This run uses the ASAP7 PDK with modified .lib files. The gates' delay, capacitance and power values were changed, so the results differ from those of the original ASAP7. The other PDK files (.lef, .gds, wire RC) are unchanged.

[config.mk]
export PLATFORM = asap7
export DESIGN_NAME = twf_seq_gen_flat
export DESIGN_NICKNAME = d
export VERILOG_FILES = /design/src/rtl/twf_seq_if.sv /design/src/rtl/twf_seq_gen.sv /design/src/flat_wrapper.sv
export SDC_FILE = /design/constraint.sdc
export NUM_CORES = 1
export LEC_CHECK = 0
export BUFFER_PORTS_ARGS = -buffer_cell BUFx2_ASAP7_75t_R
export CORE_MARGIN = 2.5
export CORE_UTILIZATION = 50
export CORNER = TC
export CTS_CLUSTER_DIAMETER = 50
export DETAILED_ROUTE_END_ITERATION = 10
export PLACE_DENSITY_LB_ADDON = 0.05
export SLEW_MARGIN = 20
export SYNTH_ARGS = -nofsm -noshare
export SYNTH_HDL_FRONTEND = slang
export SYNTH_SLANG_ARGS = --single-unit
export TC_NLDM_LIB_FILES = /design/modified/asap7sc7p5t_AO_RVT_TT_nldm_211120.lib /design/modified/asap7sc7p5t_INVBUF_RVT_TT_nldm_220122.lib /design/modified/asap7sc7p5t_OA_RVT_TT_nldm_211120.lib /design/modified/asap7sc7p5t_SIMPLE_RVT_TT_nldm_211120.lib /design/modified/asap7sc7p5t_SEQ_RVT_TT_nldm_220123.lib
[constraint.sdc]
# times in ps, capacitances in fF
create_clock -name clk -period 380 [get_ports clk]
set_clock_uncertainty 10 [all_clocks]
set_input_delay 95 -clock clk [delete_from_list [all_inputs] [get_ports clk]]
set_output_delay 95 -clock clk [all_outputs]
set_load 5 [all_outputs]
[src/rtl/twf_seq_if.sv]
// Twiddle output stream: registered lane-packed re/im beats under valid/ready.
// The sequencer drives through the master modport; the FFT datapath consumes via slave.
interface twf_seq_if #(
    parameter int LANES = 8,
    parameter int W     = 9,
    parameter int BW    = 3
);
    logic               tw_valid;
    logic               tw_ready;
    logic [LANES*W-1:0] tw_re;
    logic [LANES*W-1:0] tw_im;
    logic [BW-1:0]      tw_beat;
    logic               tw_last;

    modport master (
        output tw_valid,
        output tw_re,
        output tw_im,
        output tw_beat,
        output tw_last,
        input  tw_ready
    );

    modport slave (
        input  tw_valid,
        input  tw_re,
        input  tw_im,
        input  tw_beat,
        input  tw_last,
        output tw_ready
    );
endinterface

[src/rtl/twf_seq_gen.sv]
// Twiddle-factor sequencer for a radix-2 DIF FFT: quarter-wave cosine table,
// quadrant folding, LANES twiddles per beat for the requested stage.
//
// state | meaning
// IDLE  | no sequence; waiting for a legal start
// RUN   | presenting beats of the latched stage until the last one is taken
module twf_seq_gen #(
    parameter int N     = 64,
    parameter int W     = 9,
    parameter int LANES = 8,
    parameter int LOG2N = $clog2(N),
    parameter int BEATS = N / (2 * LANES)
) (
    input  logic                     clk,
    input  logic                     rst,
    input  logic                     start,
    input  logic [$clog2(LOG2N)-1:0] stage,
    input  logic                     inverse,
    output logic                     busy,
    output logic                     err,
    twf_seq_if.master                tw
);
    localparam int SW = $clog2(LOG2N);
    localparam int BW = $clog2(BEATS) + 1;
    localparam int Q  = N / 4;
    localparam int MW = LOG2N - 1;

    function automatic logic [(Q+1)*W-1:0] build_cos();
        logic [(Q+1)*W-1:0] t;
        real x;
        int  v;
        t = '0;
        for (int m = 0; m <= Q; m++) begin
            x = real'(2 ** (W - 2)) * $cos(2.0 * 3.14159265358979323846 * real'(m) / real'(N));
            v = (x >= 0.0) ? int'($floor(x + 0.5)) : -int'($floor(0.5 - x));
            t[m*W +: W] = v[W-1:0];
        end
        return t;
    endfunction

    localparam logic [(Q+1)*W-1:0] COS_TBL = build_cos();

    // Returns {re, im} for one lane of the given beat.
    function automatic logic [2*W-1:0] twiddle(
        input logic [BW-1:0] bt,
        input logic [SW-1:0] s,
        input logic          inv,
        input int            lane
    );
        logic [LOG2N-1:0]     b;
        logic [LOG2N-1:0]     mask;
        logic [LOG2N-1:0]     e;
        logic [1:0]           q;
        logic [MW-1:0]        m;
        logic [MW-1:0]        mc;
        logic signed [W-1:0]  cm;
        logic signed [W-1:0]  cc;
        logic signed [W-1:0]  re;
        logic signed [W-1:0]  im;
        b    = LOG2N'(bt) * LOG2N'(LANES) + LOG2N'(lane);
        mask = LOG2N'((N >> (s + 1)) - 1);
        e    = (b & mask) << s;
        q    = e[LOG2N-1 -: 2];
        m    = MW'(e[LOG2N-3:0]);
        mc   = MW'(Q) - m;
        cm   = COS_TBL[m*W +: W];
        cc   = COS_TBL[mc*W +: W];
        case (q)
            2'd0:    begin re = cm;  im = -cc; end
            2'd1:    begin re = -cc; im = -cm; end
            2'd2:    begin re = -cm; im = cc;  end
            default: begin re = cc;  im = cm;  end
        endcase
        if (inv) im = -im;
        return {re, im};
    endfunction

    typedef enum logic {IDLE, RUN} state_t;

    state_t             state, state_n;
    logic [SW-1:0]      stage_q, load_stage;
    logic               inv_q, load_inv;
    logic [BW-1:0]      load_beat;
    logic               load, valid_n, err_n, legal;
    logic [LANES*W-1:0] nxt_re, nxt_im;

    assign legal = start && (int'(stage) < LOG2N);

    always_ff @(posedge clk) begin
        if (rst) state <= IDLE;
        else     state <= state_n;
    end

    always_comb begin
        state_n    = state;
        load       = 1'b0;
        load_beat  = tw.tw_beat + 1'b1;
        load_stage = stage_q;
        load_inv   = inv_q;
        valid_n    = tw.tw_valid;
        err_n      = 1'b0;
        case (state)
            IDLE: begin
                if (start) begin
                    if (legal) begin
                        load       = 1'b1;
                        load_beat  = '0;
                        load_stage = stage;
                        load_inv   = inverse;
                        valid_n    = 1'b1;
                        state_n    = RUN;
                    end else begin
                        err_n = 1'b1;
                    end
                end
            end
            RUN: begin
                if (tw.tw_valid && tw.tw_ready) begin
                    if (!tw.tw_last) begin
                        load = 1'b1;
                    end else if (legal) begin
                        // chained start on the final handshake: no gap between stages
                        load       = 1'b1;
                        load_beat  = '0;
                        load_stage = stage;
                        load_inv   = inverse;
                    end else begin
                        valid_n = 1'b0;
                        state_n = IDLE;
                    end
                end
            end
            default: state_n = IDLE;
        endcase
    end

    always_comb begin
        nxt_re = '0;
        nxt_im = '0;
        for (int i = 0; i < LANES; i++) begin
            {nxt_re[i*W +: W], nxt_im[i*W +: W]} = twiddle(load_beat, load_stage, load_inv, i);
        end
    end

    always_ff @(posedge clk) begin
        if (rst) begin
            stage_q     <= '0;
            inv_q       <= 1'b0;
            busy        <= 1'b0;
            err         <= 1'b0;
            tw.tw_valid <= 1'b0;
            tw.tw_last  <= 1'b0;
            tw.tw_beat  <= '0;
            tw.tw_re    <= '0;
            tw.tw_im    <= '0;
        end else begin
            busy        <= (state_n == RUN);
            err         <= err_n;
            tw.tw_valid <= valid_n;
            if (load) begin
                stage_q    <= load_stage;
                inv_q      <= load_inv;
                tw.tw_beat <= load_beat;
                tw.tw_last <= (load_beat == BW'(BEATS - 1));
                tw.tw_re   <= nxt_re;
                tw.tw_im   <= nxt_im;
            end else if (!valid_n) begin
                tw.tw_last <= 1'b0;
            end
        end
    end
endmodule

[src/flat_wrapper.sv]
// flat-port wrapper written by rule: the top's interface ports become plain ports
module twf_seq_gen_flat 
#(
    parameter int N     = 64,
    parameter int W     = 9,
    parameter int LANES = 8,
    parameter int LOG2N = $clog2(N),
    parameter int BEATS = N / (2 * LANES)
)
  (clk, rst, start, stage, inverse, busy, err, tw_tw_valid, tw_tw_re, tw_tw_im, tw_tw_beat, tw_tw_last, tw_tw_ready);
  twf_seq_if #(.LANES(LANES), .W(W), .BW((3))) tw_i ();
  input  logic clk;
  input  logic rst;
  input  logic start;
  input  logic [$clog2(LOG2N)-1:0] stage;
  input  logic inverse;
  output logic busy;
  output logic err;
  output wire logic [$bits(tw_i.tw_valid)-1:0] tw_tw_valid;
  output wire logic [$bits(tw_i.tw_re)-1:0] tw_tw_re;
  output wire logic [$bits(tw_i.tw_im)-1:0] tw_tw_im;
  output wire logic [$bits(tw_i.tw_beat)-1:0] tw_tw_beat;
  output wire logic [$bits(tw_i.tw_last)-1:0] tw_tw_last;
  input wire logic [$bits(tw_i.tw_ready)-1:0] tw_tw_ready;
  assign tw_tw_valid = tw_i.tw_valid;
  assign tw_tw_re = tw_i.tw_re;
  assign tw_tw_im = tw_i.tw_im;
  assign tw_tw_beat = tw_i.tw_beat;
  assign tw_tw_last = tw_i.tw_last;
  assign tw_i.tw_ready = tw_tw_ready;
  twf_seq_gen #(.N(N), .W(W), .LANES(LANES), .LOG2N(LOG2N), .BEATS(BEATS)) u_core (.clk(clk), .rst(rst), .start(start), .stage(stage), .inverse(inverse), .busy(busy), .err(err), .tw(tw_i));
endmodule
[asap7_excerpts/config.mk]
# Excerpt of asap7/config.mk
# A value set with ?= is a default, which the design's own settings replace.
export DONT_USE_CELLS          = *x1p*_ASAP7* *xp*_ASAP7*
export DONT_USE_CELLS          += SDF* ICG*
export MIN_ROUTING_LAYER       ?= M2
export MIN_CLK_ROUTING_LAYER   ?= M4
export MAX_ROUTING_LAYER       ?= M7
[asap7_excerpts/tech.lef]
# Excerpt of asap7/lef/asap7_tech_1x_201209.lef
LAYER M2
  TYPE ROUTING ;
  DIRECTION HORIZONTAL ;
  WIDTH 0.018 ;
  PITCH 0.045 0.036 ;
END M2
LAYER M3
  TYPE ROUTING ;
  DIRECTION VERTICAL ;
  PITCH 0.036 ;
  WIDTH 0.018 ;
END M3
LAYER M4
  TYPE ROUTING ;
  DIRECTION HORIZONTAL ;
  PITCH 0.048 ;
  WIDTH 0.024 ;
END M4
LAYER M5
  TYPE ROUTING ;
  DIRECTION VERTICAL ;
  PITCH 0.048 ;
  WIDTH 0.024 ;
END M5
LAYER M6
  TYPE ROUTING ;
  DIRECTION HORIZONTAL ;
  PITCH 0.064 ;
  WIDTH 0.032 ;
END M6
LAYER M7
  TYPE ROUTING ;
  DIRECTION VERTICAL ;
  PITCH 0.064 ;
  WIDTH 0.032 ;
  TYPE ROUTING ;
  DIRECTION VERTICAL ;
END M7
# Excerpt of asap7/lef/asap7sc7p5t_28_R_1x_220121a.lef
SITE asap7sc7p5t
  CLASS CORE ;
  SIZE 0.054 BY 0.270 ;
END asap7sc7p5t
[asap7_excerpts/setRC.tcl]
# Excerpt of asap7/setRC.tcl
# Resistance in kohm and capacitance in fF, per um of wire. Final timing uses extracted values instead.
set_layer_rc -layer M2 -resistance 4.62311E-02 -capacitance 1.84542E-01
set_layer_rc -layer M3 -resistance 3.63251E-02 -capacitance 1.53955E-01
set_layer_rc -layer M4 -resistance 2.03083E-02 -capacitance 1.89434E-01
set_layer_rc -layer M5 -resistance 1.93005E-02 -capacitance 1.71593E-01
set_layer_rc -layer M6 -resistance 1.18619E-02 -capacitance 1.76146E-01
set_layer_rc -layer M7 -resistance 1.25311E-02 -capacitance 1.47030E-01
set_wire_rc -signal -resistance 3.23151E-02 -capacitance 1.73323E-01
set_wire_rc -clock -resistance 5.13971E-02 -capacitance 1.44549E-01
[asap7_excerpts/modified/cells.lib]
/* modified .lib: these are not the original PDK's values */
/* Excerpt of the modified library that the flow read. It holds, for a selection of cell families,
   the type with the most total area after synthesis of run 1. Some cells of the worst setup path
   after synthesis of run 1 are included. Some of that path's arcs have their delay table, with only
   the index points near the path's slews and loads. Where several tables fit an arc's edges, the
   slowest sets its delay; tables that set no delay on this path are left out. Further tables are
   examples, with their first few index points only. Units and nominal conditions, the same in each
   file, are given once. Everything else is left out. */
/* /design/modified/asap7sc7p5t_AO_RVT_TT_nldm_211120.lib (modified) */
library (asap7sc7p5t_AO_RVT_TT_nldm_211120) {
  delay_model : table_lookup;
  capacitive_load_unit (1,ff);
  leakage_power_unit : "1pW";
  time_unit : "1ps";
  voltage_unit : "1V";
  nom_voltage : 0.7;
  lu_table_template (delay_template_7x7_x1) {
    variable_1 : input_net_transition;
    variable_2 : total_output_net_capacitance;
  }
  cell (AOI211x1_ASAP7_75t_R) {
    area : 0.17496;
    leakage_power () {
      value : 53.0227;
    }
    pin (Y) {
      direction : output;
      function : "(!A1 * !B * !C) + (!A2 * !B * !C)";
      max_capacitance : 46.08;
      timing () {
        related_pin : "B";
        timing_sense : negative_unate;
        timing_type : combinational;
        when : "(!A1 * A2 * !C)";
        cell_rise (delay_template_7x7_x1) {
          index_1 ("10, 20, 40");
          index_2 ("0.72, 1.44");
          values ( \
            "9.51748, 12.3776", \
            "11.1842, 14.0763", \
            "13.5298, 16.9962" \
          );
        }
      }
    }
    pin (A1) {
      direction : input;
      capacitance : 0.673509;
    }
    pin (A2) {
      direction : input;
      capacitance : 0.742148;
    }
    pin (B) {
      direction : input;
      capacitance : 0.722151;
    }
    pin (C) {
      direction : input;
      capacitance : 0.790636;
    }
  }
}
/* /design/modified/asap7sc7p5t_INVBUF_RVT_TT_nldm_220122.lib (modified) */
library (asap7sc7p5t_INVBUF_RVT_TT_nldm_211120) {
  lu_table_template (delay_template_7x7_x1) {
    variable_1 : input_net_transition;
    variable_2 : total_output_net_capacitance;
  }
  power_lut_template (power_template_7x7_x1) {
    variable_1 : input_transition_time;
    variable_2 : total_output_net_capacitance;
  }
  cell (BUFx2_ASAP7_75t_R) {
    area : 0.0729;
    leakage_power () {
      value : 58.6632;
    }
    pin (Y) {
      direction : output;
      function : "A";
      max_capacitance : 92.16;
      timing () {
        related_pin : "A";
        timing_sense : positive_unate;
        timing_type : combinational;
        cell_rise (delay_template_7x7_x1) {
          index_1 ("20, 40");
          index_2 ("2.88, 5.76, 11.52, 23.04");
          values ( \
            "19.6466, 24.282, 33.1407, 50.756", \
            "23.9008, 28.5846, 37.4812, 55.0513" \
          );
        }
      }
      internal_power () {
        related_pin : "A";
        rise_power (power_template_7x7_x1) {
          index_1 ("5, 10");
          index_2 ("1.44, 2.88");
          values ( \
            "0.206814, 0.216704", \
            "0.202476, 0.211545" \
          );
        }
      }
    }
    pin (A) {
      direction : input;
      capacitance : 0.518251;
    }
  }
  cell (INVx1_ASAP7_75t_R) {
    area : 0.04374;
    leakage_power () {
      value : 30.1837;
    }
    pin (Y) {
      direction : output;
      function : "!A";
      max_capacitance : 46.08;
      timing () {
        related_pin : "A";
        timing_sense : negative_unate;
        timing_type : combinational;
        cell_fall (delay_template_7x7_x1) {
          index_1 ("5, 10, 20");
          index_2 ("0.72, 1.44");
          values ( \
            "4.44383, 6.2132", \
            "5.70763, 7.5181", \
            "7.47851, 9.89698" \
          );
        }
      }
      internal_power () {
        related_pin : "A";
        rise_power (power_template_7x7_x1) {
          index_1 ("5, 10, 20");
          index_2 ("0.72, 1.44");
          values ( \
            "0.102124, 0.104796", \
            "0.0976391, 0.10016", \
            "0.0960666, 0.0976601" \
          );
        }
      }
    }
    pin (A) {
      direction : input;
      capacitance : 0.576533;
    }
  }
}
/* /design/modified/asap7sc7p5t_OA_RVT_TT_nldm_211120.lib (modified) */
library (asap7sc7p5t_OA_RVT_TT_nldm_211120) {
  lu_table_template (delay_template_7x7_x1) {
    variable_1 : input_net_transition;
    variable_2 : total_output_net_capacitance;
  }
  cell (OA211x2_ASAP7_75t_R) {
    area : 0.11664;
    leakage_power () {
      value : 71.3007;
    }
    pin (Y) {
      direction : output;
      function : "(A1 * B * C) + (A2 * B * C)";
      max_capacitance : 92.16;
      timing () {
        related_pin : "B";
        timing_sense : positive_unate;
        timing_type : combinational;
        when : "(A1 * A2 * C)";
        cell_fall (delay_template_7x7_x1) {
          index_1 ("5, 10, 20");
          index_2 ("1.44, 2.88, 5.76");
          values ( \
            "38.2481, 42.618, 49.6246", \
            "40.1506, 44.5571, 51.5224", \
            "43.748, 48.1333, 55.1458" \
          );
        }
      }
    }
    pin (A1) {
      direction : input;
      capacitance : 0.400235;
    }
    pin (A2) {
      direction : input;
      capacitance : 0.423865;
    }
    pin (B) {
      direction : input;
      capacitance : 0.322926;
    }
    pin (C) {
      direction : input;
      capacitance : 0.331652;
    }
  }
}
/* /design/modified/asap7sc7p5t_SIMPLE_RVT_TT_nldm_211120.lib (modified) */
library (asap7sc7p5t_SIMPLE_RVT_TT_nldm_211120) {
  lu_table_template (delay_template_7x7_x1) {
    variable_1 : input_net_transition;
    variable_2 : total_output_net_capacitance;
  }
  cell (AND2x2_ASAP7_75t_R) {
    area : 0.08748;
    leakage_power () {
      value : 110.842;
    }
    pin (Y) {
      direction : output;
      function : "(A * B)";
      max_capacitance : 92.16;
      timing () {
        related_pin : "A";
        timing_sense : positive_unate;
        timing_type : combinational;
        cell_rise (delay_template_7x7_x1) {
          index_1 ("5, 10");
          index_2 ("1.44, 2.88");
          values ( \
            "12.9503, 15.3383", \
            "13.7575, 16.1383" \
          );
        }
      }
    }
    pin (A) {
      direction : input;
      capacitance : 0.381828;
    }
    pin (B) {
      direction : input;
      capacitance : 0.415794;
    }
  }
  cell (NAND2x1_ASAP7_75t_R) {
    area : 0.08748;
    leakage_power () {
      value : 40.1436;
    }
    pin (Y) {
      direction : output;
      function : "(!A) + (!B)";
      max_capacitance : 46.08;
      timing () {
        related_pin : "A";
        timing_sense : negative_unate;
        timing_type : combinational;
        cell_fall (delay_template_7x7_x1) {
          index_1 ("20, 40");
          index_2 ("0.72, 1.44, 2.88");
          values ( \
            "7.87116, 9.72427, 13.0149", \
            "9.78458, 12.0687, 15.9153" \
          );
        }
      }
    }
    pin (A) {
      direction : input;
      capacitance : 0.841656;
    }
    pin (B) {
      direction : input;
      capacitance : 0.841781;
    }
  }
  cell (NOR2x1_ASAP7_75t_R) {
    area : 0.08748;
    leakage_power () {
      value : 44.3139;
    }
    pin (Y) {
      direction : output;
      function : "(!A * !B)";
      max_capacitance : 46.08;
      timing () {
        related_pin : "A";
        timing_sense : negative_unate;
        timing_type : combinational;
        cell_rise (delay_template_7x7_x1) {
          index_1 ("5, 10, 20");
          index_2 ("0.72, 1.44, 2.88");
          values ( \
            "9.02126, 11.7484, 17.1208", \
            "10.4828, 13.2314, 18.6318", \
            "12.8032, 15.8618, 21.2911" \
          );
        }
      }
    }
    pin (A) {
      direction : input;
      capacitance : 0.841142;
    }
    pin (B) {
      direction : input;
      capacitance : 0.854431;
    }
  }
  cell (OR3x1_ASAP7_75t_R) {
    area : 0.08748;
    leakage_power () {
      value : 40.5025;
    }
    pin (Y) {
      direction : output;
      function : "(A) + (B) + (C)";
      max_capacitance : 46.08;
      timing () {
        related_pin : "C";
        timing_sense : positive_unate;
        timing_type : combinational;
        cell_fall (delay_template_7x7_x1) {
          index_1 ("10, 20, 40");
          index_2 ("0.72, 1.44, 2.88, 5.76");
          values ( \
            "32.2721, 36.2646, 42.8693, 54.2607", \
            "34.5904, 38.5773, 45.1547, 56.5832", \
            "38.6839, 42.7101, 49.3331, 60.7294" \
          );
        }
      }
    }
    pin (A) {
      direction : input;
      capacitance : 0.544188;
    }
    pin (B) {
      direction : input;
      capacitance : 0.508817;
    }
    pin (C) {
      direction : input;
      capacitance : 0.50908;
    }
  }
  cell (XNOR2x2_ASAP7_75t_R) {
    area : 0.16038;
    leakage_power () {
      value : 89.8841;
    }
    pin (Y) {
      direction : output;
      function : "(A * B) + (!A * !B)";
      max_capacitance : 92.16;
      timing () {
        related_pin : "A";
        timing_sense : positive_unate;
        timing_type : combinational;
        when : "B";
        cell_rise (delay_template_7x7_x1) {
          index_1 ("5, 10");
          index_2 ("1.44, 2.88, 5.76");
          values ( \
            "15.8643, 18.5416, 23.1395", \
            "16.7008, 19.3777, 23.9765" \
          );
        }
      }
    }
    pin (A) {
      direction : input;
      capacitance : 0.943475;
    }
    pin (B) {
      direction : input;
      capacitance : 0.912138;
    }
  }
}
/* /design/modified/asap7sc7p5t_SEQ_RVT_TT_nldm_220123.lib (modified) */
library (asap7sc7p5t_SEQ_RVT_TT_nldm_220123) {
  lu_table_template (delay_template_7x7) {
    variable_1 : input_net_transition;
    variable_2 : total_output_net_capacitance;
  }
  power_lut_template (passive_power_template_7x1) {
    variable_1 : input_transition_time;
  }
  cell (DFFHQNx1_ASAP7_75t_R) {
    area : 0.2916;
    leakage_power () {
      value : 105.679;
    }
    pin (QN) {
      direction : output;
      function : "IQN";
      max_capacitance : 46.08;
      timing () {
        related_pin : "CLK";
        timing_sense : non_unate;
        timing_type : rising_edge;
        cell_rise (delay_template_7x7) {
          index_1 ("5, 10, 20");
          index_2 ("0.72, 1.44");
          values ( \
            "44.0725, 48.653", \
            "45.6946, 50.2803", \
            "48.7574, 53.3444" \
          );
        }
      }
    }
    pin (CLK) {
      direction : input;
      capacitance : 0.41302;
      internal_power () {
        when : "(!D * !QN)";
        fall_power (passive_power_template_7x1) {
          index_1 ("5, 10");
          values ( \
            "0.499238, 0.496252" \
          );
        }
      }
    }
    pin (D) {
      direction : input;
      capacitance : 0.486175;
    }
    ff (IQN,IQNN) {
      clocked_on : "CLK";
      next_state : "!D";
    }
  }
}
Results with the modified .lib:
[Cells and area after synthesis of run 1, for the excerpt's cell types]
Cells by type
  DFFHQNx1: count 122, area of all instances 35.575 um2
  BUFx2: count 117, area of all instances 8.529 um2
  INVx1: count 137, area of all instances 5.992 um2
  AOI211x1: count 29, area of all instances 5.074 um2
  OA211x2: count 41, area of all instances 4.782 um2
  NAND2x1: count 43, area of all instances 3.762 um2
  AND2x2: count 42, area of all instances 3.674 um2
  XNOR2x2: count 18, area of all instances 2.887 um2
  NOR2x1: count 26, area of all instances 2.274 um2
  OR3x1: count 23, area of all instances 2.012 um2
  types not in the excerpt (25): count 205, area of all instances 22.526 um2
  all cells: count 803, area of all instances 97.088 um2

[Slew, load and delay along the worst setup path after synthesis of run 1]
Ideal clock, no wire load.
Start of the path
  path kind: input port to flip-flop
  arrival at the input port: 95.0 ps
Arcs
  INVx1: timing arc A->Y, transitions rise->fall, slew at the input 0.0 ps, fanout 2, output load 1.35 fF, cell delay 4.7 ps, arrival at the output 99.7 ps
  OA31x2: timing arc A3->Y, transitions fall->fall, slew at the input 7.5 ps, fanout 8, output load 3.94 fF, cell delay 32.7 ps, arrival at the output 132.4 ps
  OR3x1: timing arc C->Y, transitions fall->fall, slew at the input 23.6 ps, fanout 5, output load 2.78 fF, cell delay 45.4 ps, arrival at the output 177.8 ps
  NAND2x1: timing arc B->Y, transitions fall->rise, slew at the input 28.3 ps, fanout 8, output load 4.75 fF, cell delay 24.6 ps, arrival at the output 202.4 ps
  OA31x2: timing arc A3->Y, transitions rise->rise, slew at the input 36.0 ps, fanout 8, output load 5.45 fF, cell delay 47.8 ps, arrival at the output 250.2 ps
  BUFx2: timing arc A->Y, transitions rise->rise, slew at the input 33.3 ps, fanout 10, output load 5.78 fF, cell delay 27.2 ps, arrival at the output 277.3 ps
  NAND2x1: timing arc A->Y, transitions rise->fall, slew at the input 22.6 ps, fanout 1, output load 0.32 fF, cell delay 7.1 ps, arrival at the output 284.4 ps
  OA211x2: timing arc B->Y, transitions fall->fall, slew at the input 7.9 ps, fanout 1, output load 0.72 fF, cell delay 37.2 ps, arrival at the output 321.6 ps
  AOI211x1: timing arc B->Y, transitions fall->rise, slew at the input 14.3 ps, fanout 1, output load 0.49 fF, cell delay 9.3 ps, arrival at the output 330.9 ps
At the end point
  data arrival time: 330.9 ps
  data required time: 350.7 ps
  setup slack: 19.8 ps

Results with the modified .lib:
==> load_flow_metrics.sql, run 1 <==
INSERT INTO impl_metrics (metric_group, metric, value, unit) VALUES
('worst_hold_path', 'hp-class', 'in -> reg', ''),
('global_routing', 'grt_residual_overflow', '0', ''),
('cells_and_area', 'layout.cells.most_common_list', '158 x BUFx2_ASAP7_75t_R, 137 x INVx1_ASAP7_75t_R, 122 x DFFHQNx1_ASAP7_75t_R', ''),
('clocking', 'clock_latency_reported_for_the_late_side_of_the_worst_skew_pair', '62', 'ps'),
('worst_hold_path', 'holdPathStages', '2', ''),
('drt', 'firstDrtPassIters', '4', ''),
('global_routing', 'pin_count_of_the_biggest_net_entering_global_routing', '52', ''),
('setup_path', 'critical_path_required', '418', 'ps'),
('drt', 'drt-m2-wl', '980', 'µm'),
('synthesis', 'xor_and_xnor_area_share_after_synthesis', '3.30', '%'),
('power', 'power_leakage', '47.8', 'nW'),
('power', 'max-vdd-ir-drop', '4.06', 'mV'),
('clocking', 'tritoncts', 'done', ''),
('timing', 'maxClockFrequency', '2920', 'MHz'),
('placed_design', 'detailed_place_hpwl', '2080', 'µm'),
('synthesis', 'post_synthesis_net_count', '811', ''),
('clocking', 'number_of_setup_buffers_added_after_cts', '0', ''),
('cells_and_area', 'layout_commonest_cell', 'BUFx2_ASAP7_75t_R', ''),
('synthesis', 'syn-cell-area', '97.1', 'µm²'),
('floorplan', 'initial_core_util', '51.8', '%'),
('clocking', 'cts_made_buffers', '17', ''),
('timing', 'min_setup_slack_post_route', '37.0', 'ps'),
('placed_design', 'pre_cts_slack', '-3.33', 'ps'),
('timing', 'final_max_slew_viol_count', '0', ''),
('timing', 'worst_slew_pin_slew', '145', 'ps'),
('floorplan', 'placeableCoreArea', '187', 'µm²'),
('clocking', 'clk_pin_slew', '11', 'ps'),
('synthesis', 'synth_comb_area_leader', 'compound AO/OA/AOI/OAI gates', ''),
('placed_design', 'gpl.final_weighted_congestion', '0.597', ''),
('clocking', 'clockRootBuffer', 'BUFx4_ASAP7_75t_R', ''),
('cells_and_area', 'num-nets-final', '905', ''),
('timing', 'final_min_period_over_clock_period', '90.3', '%'),
('global_routing', 'grt_first_pass_wirelength', '3980', 'µm'),
('synthesis', 'synthSimpleGateAreaFrac', '17.5', '%'),
('setup_path', 'arrival', '381', 'ps'),
('global_routing', 'grt.total_usage', '8.80', '%'),
('clocking', 'numClockSinks', '122', ''),
('floorplan', 'floorplan_row_count', '50', ''),
('drt', 'vias', '7356', ''),
('synthesis', 'seq_total_area_yosys', '36.6', '%'),
('setup_path', 'timing.reg2reg.worst_path_depth', '9', ''),
('clocking', 'cts_buffer_depth', '2', ''),
('setup_path', 'startpoint_types', 'register', ''),
('cells_and_area', 'flow.area_growth_from_synthesis', '15.1', '%'),
('cells_and_area', 'final_util', '59.6', '%'),
('floorplan', 'dieHeight', '18.9', 'µm'),
('timing', 'hold_ws', '37.1', 'ps'),
('synthesis', 'yosysUniqueCellTypes', '35', ''),
('drt', 'postRouteAntennaNets', '0', ''),
('setup_path', 'end_kind', 'register', ''),
('drt', 'dr_wl_m4', '310', 'µm'),
('outcome', 'status', 'complete, no violations', ''),
('timing', 'fin_tns_setup', '0', 'ps'),
('synthesis', 'postSynthCellCount', '803', ''),
('synthesis', 'ys_seq_elements', '122', ''),
('global_routing', 'grt_pass1_vias', '6696', ''),
('flow_run', 'drv_cap', '0', ''),
('drt', 'drt_drc_violations_left', '0', ''),
('setup_path', 'timing.setup.critical_path_class', 'reg -> reg', ''),
('timing', 'setup-violations-final', '0', ''),
('setup_path', 'cp_max_fo', '9', ''),
('timing', 'headroom_to_the_max_slew_limit', '54.6', '%'),
('drt', 'wl_per_cell', '2.67', 'µm'),
('cells_and_area', 'drive_gt1_share', '42.2', '%'),
('drt', 'first_iter_violations', '207', ''),
('synthesis', 'synthesis.yosys.warnings', '1', ''),
('timing', 'report.final.hold_viol_count', '0', ''),
('drt', 'route.final.wire_length', '2690', 'µm'),
('floorplan', 'die_area', '358', 'µm²'),
('clocking', 'postCtsResizedCells', '0', ''),
('placed_design', 'placement.io_buffers', '158', '');
[through the flow]
stage          area (µm²)  std cells  total power, mW
3_3_place_gp          106        978            0.924
3_5_place_dp          106        978            0.925
2_1_floorplan        97.1        803            0.820
4_1_cts               112       1009             1.39
5_1_grt               112       1009             1.43
6_report              112       1009             1.39
[final timing paths]
check                                         start                  end  slack [ps]
worst min-delay path                          start           u_core.err          37
worst max register to register          u_core.busy  u_core.tw.tw_re[51]          37
worst max-delay path                    u_core.busy  u_core.tw.tw_re[51]          37
worst min register to register  u_core.tw.tw_re[16]  u_core.tw.tw_re[16]          38
[flip-flops by register name, indices dropped and copies added, names as in the netlist]
signal              count
u_core.tw.tw_im        56
u_core.tw.tw_re        55
u_core.stage_q          3
u_core.tw.tw_beat       3
u_core.busy             1
u_core.err              1
u_core.inv_q            1
u_core.tw.tw_last       1
u_core.tw.tw_valid      1
[Yosys cell counts, drive strengths merged]
cell type / instances / area [µm²]
AOI211: 29 / 5.07
OR3: 23 / 2.01
INV: 138 / 6.07
XOR2: 2 / 0.321
AND4: 8 / 0.816
OAI21: 4 / 0.467
NAND3: 2 / 0.321
OA22: 1 / 0.146
AOI22: 3 / 0.437
OAI22: 7 / 1.02
BUF: 119 / 8.76
AND5: 1 / 0.117
AO21: 44 / 3.85
AO22: 2 / 0.262
OA31: 2 / 0.437
AND3: 30 / 2.62
AO31: 2 / 0.467
XNOR2: 18 / 2.89
NOR2: 26 / 2.27
AOI21: 20 / 2.33
OA211: 41 / 4.78
OR4: 5 / 0.510
NAND2: 43 / 3.76
AOI221: 4 / 0.816
AO221: 12 / 1.75
AO222: 1 / 0.175
OA21: 37 / 3.78
OR2: 10 / 0.875
DFFHQN: 122 / 35.6
AO211: 1 / 0.233
AND2: 42 / 3.67
AO32: 4 / 0.467
[cell type report]
class,instances,area [µm²],area share (%)
multi-input combinational,424,46.7,41.8
sequential,122,35.6,31.8
timing repair buffer,194,14.8,13.3
inverter,138,6.07,5.43
clock buffer,22,4.62,4.14
tap,100,2.92,2.61
clock inverter,9,1.04,0.926
[report_power, final]
group	switching (mW)	total (mW)	leakage, nW	internal (mW)
combinational	0.287	0.494	31.5	0.206
clock	0.160	0.471	3.58	0.311
sequential	0.0245	0.423	12.6	0.398
total	0.472	1.39	47.8	0.915
[worst max-delay path, stage by stage, from the launching register on]
cell and delay, ps:
DFFHQNx1_ASAP7_75t_R 60, INVx3_ASAP7_75t_R 11, OA31x2_ASAP7_75t_R 40, OR3x1_ASAP7_75t_R 49
NAND2x1_ASAP7_75t_R 31, OA31x2_ASAP7_75t_R 47, BUFx3_ASAP7_75t_R 21, AOI21x1_ASAP7_75t_R 11
OAI21x1_ASAP7_75t_R 14, OA211x2_ASAP7_75t_R 31
[layer usage]
metal / global-route usage, % / share of wire, %
M6: 0 / 0
M2: 18.5 / 36
M4: 4.06 / 12
M7: 0 / 0
M3: 17.8 / 48
M5: 2.36 / 3.8
[cell families after synthesis]
logic type	count (synthesis)
compound gates	214
xor+xnor	20
buf+inv	257
flops	122
simple gates	190
(Power assumes the default switching activity.)
==> run 2: changes to the inputs <==
- CELL_PAD_IN_SITES_DETAIL_PLACEMENT: default -> 0
- CELL_PAD_IN_SITES_GLOBAL_PLACEMENT: default -> 2
- CORE_ASPECT_RATIO: default -> 0.8
- CORE_UTILIZATION: 50 -> 35
Results with the modified .lib:
==> load_flow_metrics.sql, run 2 (synthesis results as in run 1) <==
INSERT INTO impl_metrics (metric_group, metric, value, unit) VALUES
('clocking', 'clock_latency_reported_for_the_late_side_of_the_worst_skew_pair', '63', 'ps'),
('drt', 'drt-m2-wl', '1210', 'µm'),
('setup_path', 'startpoint_types', 'register', ''),
('global_routing', 'pin_count_of_the_biggest_net_entering_global_routing', '66', ''),
('cells_and_area', 'flow.area_growth_from_synthesis', '15.7', '%'),
('timing', 'worst_slew_pin_slew', '149', 'ps'),
('global_routing', 'grt_pass1_vias', '6873', ''),
('power', 'internal_power', '0.940', 'mW'),
('cells_and_area', 'layout.cells.most_common_list', '160 x BUFx2_ASAP7_75t_R, 137 x INVx1_ASAP7_75t_R, 122 x DFFHQNx1_ASAP7_75t_R', ''),
('drt', 'vias', '7373', ''),
('global_routing', 'grt_residual_overflow', '0', ''),
('timing', 'report.final.hold_viol_count', '0', ''),
('drt', 'firstDrtPassIters', '4', ''),
('power', 'fin_total_pwr', '1.41', 'mW'),
('power', 'power.sequential.fraction', '30.2', '%'),
('placed_design', 'placement.io_buffers', '158', ''),
('placed_design', 'detailed_place_hpwl', '2340', 'µm'),
('power', 'power_leakage', '48.0', 'nW'),
('clocking', 'holdBufCountCts', '0', ''),
('setup_path', 'cp_max_fo', '8', ''),
('timing', 'headroom_to_the_max_slew_limit', '53.3', '%'),
('cells_and_area', 'antenna_cells', '0', ''),
('floorplan', 'dieHeight', '19.9', 'µm'),
('cells_and_area', 'filler_cells_inserted', '1423', ''),
('floorplan', 'floorplan_row_count', '54', ''),
('drt', 'route.final.wire_length', '3030', 'µm'),
('cells_and_area', 'max_flop_register', 'u_core.tw.tw_im', ''),
('timing', 'maxClockFrequency', '2960', 'MHz'),
('clocking', 'clock_tree.htree_level_count', '4', ''),
('power', 'power_density', '12500', 'nW/µm²'),
('power', 'max-vdd-ir-drop', '2.84', 'mV'),
('clocking', 'number_of_setup_buffers_added_after_cts', '0', ''),
('setup_path', 'critical_path_required', '416', 'ps'),
('flow_run', 'drv_cap', '0', ''),
('cells_and_area', 'final_util', '41.5', '%'),
('setup_path', 'arrival', '374', 'ps'),
('placed_design', 'gpl.final_weighted_congestion', '0.569', ''),
('worst_hold_path', 'hp-class', 'in -> reg', ''),
('drt', 'wl_per_cell', '2.97', 'µm'),
('drt', 'dr_wl_m4', '304', 'µm'),
('cells_and_area', 'layout_commonest_cell', 'BUFx2_ASAP7_75t_R', ''),
('power', 'clockPowerShare', '34.1', '%'),
('timing', 'clock_period_minus_worst_slack', '338', 'ps'),
('power', 'fraction_of_power_spent_switching_nets', '33.1', '%'),
('clocking', 'tritoncts', 'done', ''),
('timing', 'final_max_slew_viol_count', '0', ''),
('timing', 'final_min_period_over_clock_period', '88.9', '%'),
('global_routing', 'grt.total_usage', '7.69', '%'),
('drt', 'post_drt_via_cell_ratio', '7.22', ''),
('timing', 'fin_tns_setup', '0', 'ps'),
('floorplan', 'die_width', '23.6', 'µm'),
('timing', 'setup-violations-final', '0', ''),
('outcome', 'status', 'complete, no violations', ''),
('drt', 'dr_wl_m3', '1350', 'µm'),
('cells_and_area', 'num-nets-final', '911', ''),
('floorplan', 'initial_core_util', '35.8', '%'),
('drt', 'postRouteAntennaNets', '0', ''),
('floorplan', 'die_area', '470', 'µm²'),
('cells_and_area', 'largest_register_ffs', '56', ''),
('floorplan', 'placeableCoreArea', '271', 'µm²'),
('setup_path', 'timing.setup.critical_path_class', 'reg -> reg', ''),
('floorplan', 'floorplan.io_pins', '159', ''),
('power', 'power_frac_comb', '35.7', '%'),
('clocking', 'numClockSinks', '122', ''),
('clocking', 'cts_made_buffers', '17', ''),
('setup_path', 'end_kind', 'register', ''),
('clocking', 'clk_pin_slew', '10', 'ps'),
('clocking', 'cts_buffer_depth', '2', ''),
('clocking', 'clockRootBuffer', 'BUFx4_ASAP7_75t_R', ''),
('clocking', 'postCtsResizedCells', '0', ''),
('timing', 'grt_setup_unrepaired', 'false', ''),
('drt', 'first_iter_violations', '163', ''),
('power', 'power.switching', '0.465', 'mW'),
('cells_and_area', 'drive_gt1_share', '42.5', '%'),
('drt', 'drt_drc_violations_left', '0', ''),
('global_routing', 'grt_first_pass_wirelength', '4380', 'µm'),
('cells_and_area', 'reg_top3', 'u_core.tw.tw_im (56), u_core.tw.tw_re (55)', ''),
('timing', 'hold_ws', '35.9', 'ps');
-- run 2: cell count changes in the layout (fill, tap and decap cells not counted), sizes merged --
cell     delta
BUF        +10
INV         -5
CKINVDC     -1
-- run 2: routing by layer --
layer | part of all wire, % | track usage, %
M6 | 0 | 0
M5 | 5.4 | 2.58
M2 | 40 | 16.5
M7 | 0 | 0
M4 | 10 | 3.91
M3 | 45 | 14.6
-- run 2: power by group through the flow --
stage	registers, mW	clock network (mW)	logic [mW]
after floorplan	0.426	0	0.394
after CTS	0.424	0.485	0.508
after detailed placement	0.432	0	0.506
final	0.424	0.480	0.502
after global placement	0.432	0	0.507
after global routing	0.426	0.498	0.528
-- run 2: worst max-delay path: stages (launching register included) --
cell and delay (ps):
DFFHQNx1_ASAP7_75t_R 59, INVx3_ASAP7_75t_R 10, OA31x2_ASAP7_75t_R 40, OR4x1_ASAP7_75t_R 53
AND2x2_ASAP7_75t_R 24, OR3x1_ASAP7_75t_R 44, BUFx3_ASAP7_75t_R 23, AND3x1_ASAP7_75t_R 13
OA211x2_ASAP7_75t_R 33, AOI211x1_ASAP7_75t_R 10
-- run 2: path summary, 6_finish.rpt --
kind | startpoint | end | slack [ps] | cells past startpoint
worst min-delay path | start | u_core.err | 36 | 2
worst min register to register | u_core.tw.tw_re[31] | u_core.tw.tw_re[31] | 38 | 1
worst max-delay path | u_core.busy | u_core.tw.tw_im[15] | 42 | 9
worst max register to register | u_core.busy | u_core.tw.tw_im[15] | 42 | 9
-- run 2: through the flow --
step	area (µm²)	setup WS [ps]	cells
floorplan	97.1	19.8	803
CTS	112	46.2	1021
global route	112	33.4	1021
detailed placement	107	2.77	992
finish	112	42.0	1021
global placement	107	5.91	992
-- run 2: layout make-up --
type | count | area [µm²] | area share, %
Clock buffer | 26 | 5.15 | 4.58
Clock inverter | 3 | 0.233 | 0.208
Inverter | 138 | 6.07 | 5.40
Multi-Input combinational cell | 424 | 46.7 | 41.6
Sequential cell | 122 | 35.6 | 31.7
Tap cell | 108 | 3.15 | 2.80
Timing Repair Buffer | 200 | 15.5 | 13.8
==> run 3: changes to the inputs <==
- clock period: 380 -> 320 ps (I/O delays scaled with it)
Results with the modified .lib:
==> load_flow_metrics.sql, run 3 (synthesis results as in run 1) <==
INSERT INTO impl_metrics (metric_group, metric, value, unit) VALUES
('clocking', 'clock_tree.htree_level_count', '4', ''),
('clocking', 'numClockSinks', '122', ''),
('timing', 'setup-violations-final', '1', ''),
('power', 'power.switching', '0.576', 'mW'),
('clocking', 'clock_latency_reported_for_the_late_side_of_the_worst_skew_pair', '62', 'ps'),
('floorplan', 'floorplan_row_count', '54', ''),
('drt', 'first_iter_violations', '174', ''),
('timing', 'clock_period_minus_worst_slack', '320', 'ps'),
('cells_and_area', 'antenna_cells', '0', ''),
('power', 'power_density', '14600', 'nW/µm²'),
('setup_path', 'worst-path-buf-inv', '3', ''),
('floorplan', 'die_width', '23.6', 'µm'),
('flow_run', 'drv_cap', '0', ''),
('worst_hold_path', 'hp-class', 'in -> reg', ''),
('power', 'fin_total_pwr', '1.78', 'mW'),
('cells_and_area', 'final_util', '45.0', '%'),
('timing', 'grt_setup_unrepaired', 'true', ''),
('cells_and_area', 'flow.area_growth_from_synthesis', '25.4', '%'),
('placed_design', 'detailed_place_hpwl', '2430', 'µm'),
('floorplan', 'placeableCoreArea', '271', 'µm²'),
('cells_and_area', 'reg_top3', 'u_core.tw.tw_im (56), u_core.tw.tw_re (55)', ''),
('power', 'internal_power', '1.20', 'mW'),
('clocking', 'tritoncts', 'done', ''),
('timing', 'final_max_slew_viol_count', '0', ''),
('drt', 'wl_per_cell', '2.75', 'µm'),
('global_routing', 'pin_count_of_the_biggest_net_entering_global_routing', '46', ''),
('power', 'power.sequential.fraction', '28.2', '%'),
('outcome', 'failed_checks', 'negative setup slack', ''),
('setup_path', 'end_kind', 'register', ''),
('drt', 'drt_drc_violations_left', '0', ''),
('setup_path', 'arrival', '361', 'ps'),
('cells_and_area', 'num-nets-final', '998', ''),
('floorplan', 'dieHeight', '19.9', 'µm'),
('cells_and_area', 'layout.cells.most_common_list', '160 x BUFx2_ASAP7_75t_R, 135 x INVx1_ASAP7_75t_R, 122 x DFFHQNx1_ASAP7_75t_R', ''),
('drt', 'post_drt_via_cell_ratio', '6.96', ''),
('drt', 'vias', '7733', ''),
('drt', 'postRouteAntennaNets', '0', ''),
('setup_path', 'worst_path_dominant_cell_family', 'simple AND/OR/NAND/NOR gates', ''),
('clocking', 'clockRootBuffer', 'BUFx4_ASAP7_75t_R', ''),
('floorplan', 'floorplan.io_pins', '159', ''),
('timing', 'report.final.hold_viol_count', '0', ''),
('setup_path', 'timing.setup.critical_path_class', 'reg -> reg', ''),
('floorplan', 'initial_core_util', '35.8', '%'),
('timing', 'min_setup_slack_post_route', '-0.173', 'ps'),
('power', 'power_leakage', '54.6', 'nW'),
('timing', 'fin_tns_setup', '-0.173', 'ps'),
('power', 'fraction_of_power_spent_switching_nets', '32.4', '%'),
('drt', 'route.final.wire_length', '3060', 'µm'),
('timing', 'final_min_period_over_clock_period', '100', '%'),
('timing', 'maxClockFrequency', '3120', 'MHz'),
('power', 'clockPowerShare', '33.8', '%'),
('clocking', 'clk_pin_slew', '10', 'ps'),
('timing', 'headroom_to_the_max_slew_limit', '61.2', '%'),
('setup_path', 'critical_path_required', '361', 'ps'),
('outcome', 'status', 'complete, but fails checks', ''),
('power', 'max-vdd-ir-drop', '5.15', 'mV'),
('setup_path', 'startpoint_types', 'register', ''),
('clocking', 'cts_buffer_depth', '2', ''),
('cells_and_area', 'drive_gt1_share', '48.4', '%'),
('timing', 'worst_slew_pin_slew', '124', 'ps'),
('placed_design', 'placement.io_buffers', '158', ''),
('setup_path', 'critical_path.max_stage_delay', '57', 'ps'),
('cells_and_area', 'largest_register_ffs', '56', ''),
('power', 'power_frac_comb', '38.0', '%'),
('setup_path', 'cp_slowest_cell', 'DFFHQNx1_ASAP7_75t_R', ''),
('global_routing', 'grt_pass1_vias', '7384', ''),
('global_routing', 'grt_first_pass_wirelength', '4460', 'µm'),
('cells_and_area', 'layout_commonest_cell', 'BUFx2_ASAP7_75t_R', ''),
('placed_design', 'pre_cts_slack', '-35.2', 'ps'),
('setup_path', 'cp_max_fo', '7', ''),
('global_routing', 'grt.total_usage', '7.73', '%'),
('placed_design', 'gpl.final_weighted_congestion', '0.598', ''),
('timing', 'hold_ws', '22.8', 'ps'),
('clocking', 'cts_made_buffers', '17', ''),
('global_routing', 'grt_residual_overflow', '0', ''),
('drt', 'firstDrtPassIters', '4', ''),
('setup_path', 'worstPathCellList', 'INVx3, OA31x2, OR4x1, AND2x2, OR3x2, BUFx3, OA21x2, AO221x1, INVx1', ''),
('floorplan', 'die_area', '470', 'µm²'),
('cells_and_area', 'max_flop_register', 'u_core.tw.tw_im', '');
==> run 3: cell types whose count changed in the layout (fill, tap and decap cells not counted), moves of 3 or more <==
cell / previous run / this run
BUFx3_ASAP7_75t_R: 37 / 110
BUFx6f_ASAP7_75t_R: 5 / 19
NOR2x1_ASAP7_75t_R: 26 / 23
NOR2x2_ASAP7_75t_R: 0 / 3
==> run 3: worst register-to-register path, stage by stage, from the launching register on <==
cell and delay, ps:
DFFHQNx1_ASAP7_75t_R 57, INVx3_ASAP7_75t_R 7, OA31x2_ASAP7_75t_R 39, OR4x1_ASAP7_75t_R 49, AND2x2_ASAP7_75t_R 21, OR3x2_ASAP7_75t_R 48, BUFx3_ASAP7_75t_R 20, OA21x2_ASAP7_75t_R 31
AO221x1_ASAP7_75t_R 21, INVx1_ASAP7_75t_R 5
==> run 3: worst paths after layout <==
check / start / to / slack [ps] / cells past startpoint
worst max register to register: u_core.busy / u_core.tw.tw_im[22] / -0.2 / 9
worst min-delay path: start / u_core.err / 23 / 2
worst max-delay path: u_core.busy / u_core.tw.tw_im[22] / -0.2 / 9
worst min register to register: u_core.tw.tw_re[58] / u_core.tw.tw_re[58] / 37 / 1
==> run 3: final cells by class <==
class | count | area [µm²]
inverters | 138 | 6.18
fillers | 1475 | 149
clock inverters | 6 | 0.481
multi-input cells | 424 | 47.1
flip-flops and latches | 122 | 35.6
well taps | 108 | 3.15
clock buffers | 26 | 5.35
repair buffers | 287 | 23.9
==> run 3: per-stage QoR <==
step                      cells  cell area, µm²
after floorplan             803            97.7
after global placement     1076             115
after detailed placement   1076             115
after CTS                  1108             121
after global routing       1111             122
final                      1111             122
==> run 3: power by group through the flow <==
| stage | Clock (mW) | Combinational [mW] | Sequential [mW] |
|---|---|---|---|
| 3_5_place_dp | 0 | 0.675 | 0.511 |
| 2_1_floorplan | 0 | 0.475 | 0.505 |
| 5_1_grt | 0.624 | 0.708 | 0.504 |
| 6_report | 0.602 | 0.676 | 0.502 |
| 3_3_place_gp | 0 | 0.676 | 0.511 |
| 4_1_cts | 0.607 | 0.677 | 0.502 |
==> run 3: routing by layer <==
layer  up-vias  wire length [µm]  share of wire, %  track usage [%]
M7           -                 0                 0                0
M6           0                 0                 0                0
M5           0               188               6.1             2.89
M4         130               301               9.8             3.93
M3         410              1350                44             14.4
M2        4227              1220                40             16.6
M1        2966                 -                 -                -
==> run 3: repair_timing <==
action,CTS,global route
hold buffers,0,0
resized for setup,0,5
hold endpoints to repair,0,0
endpoints found under the setup margin,0,14
setup buffers,0,3
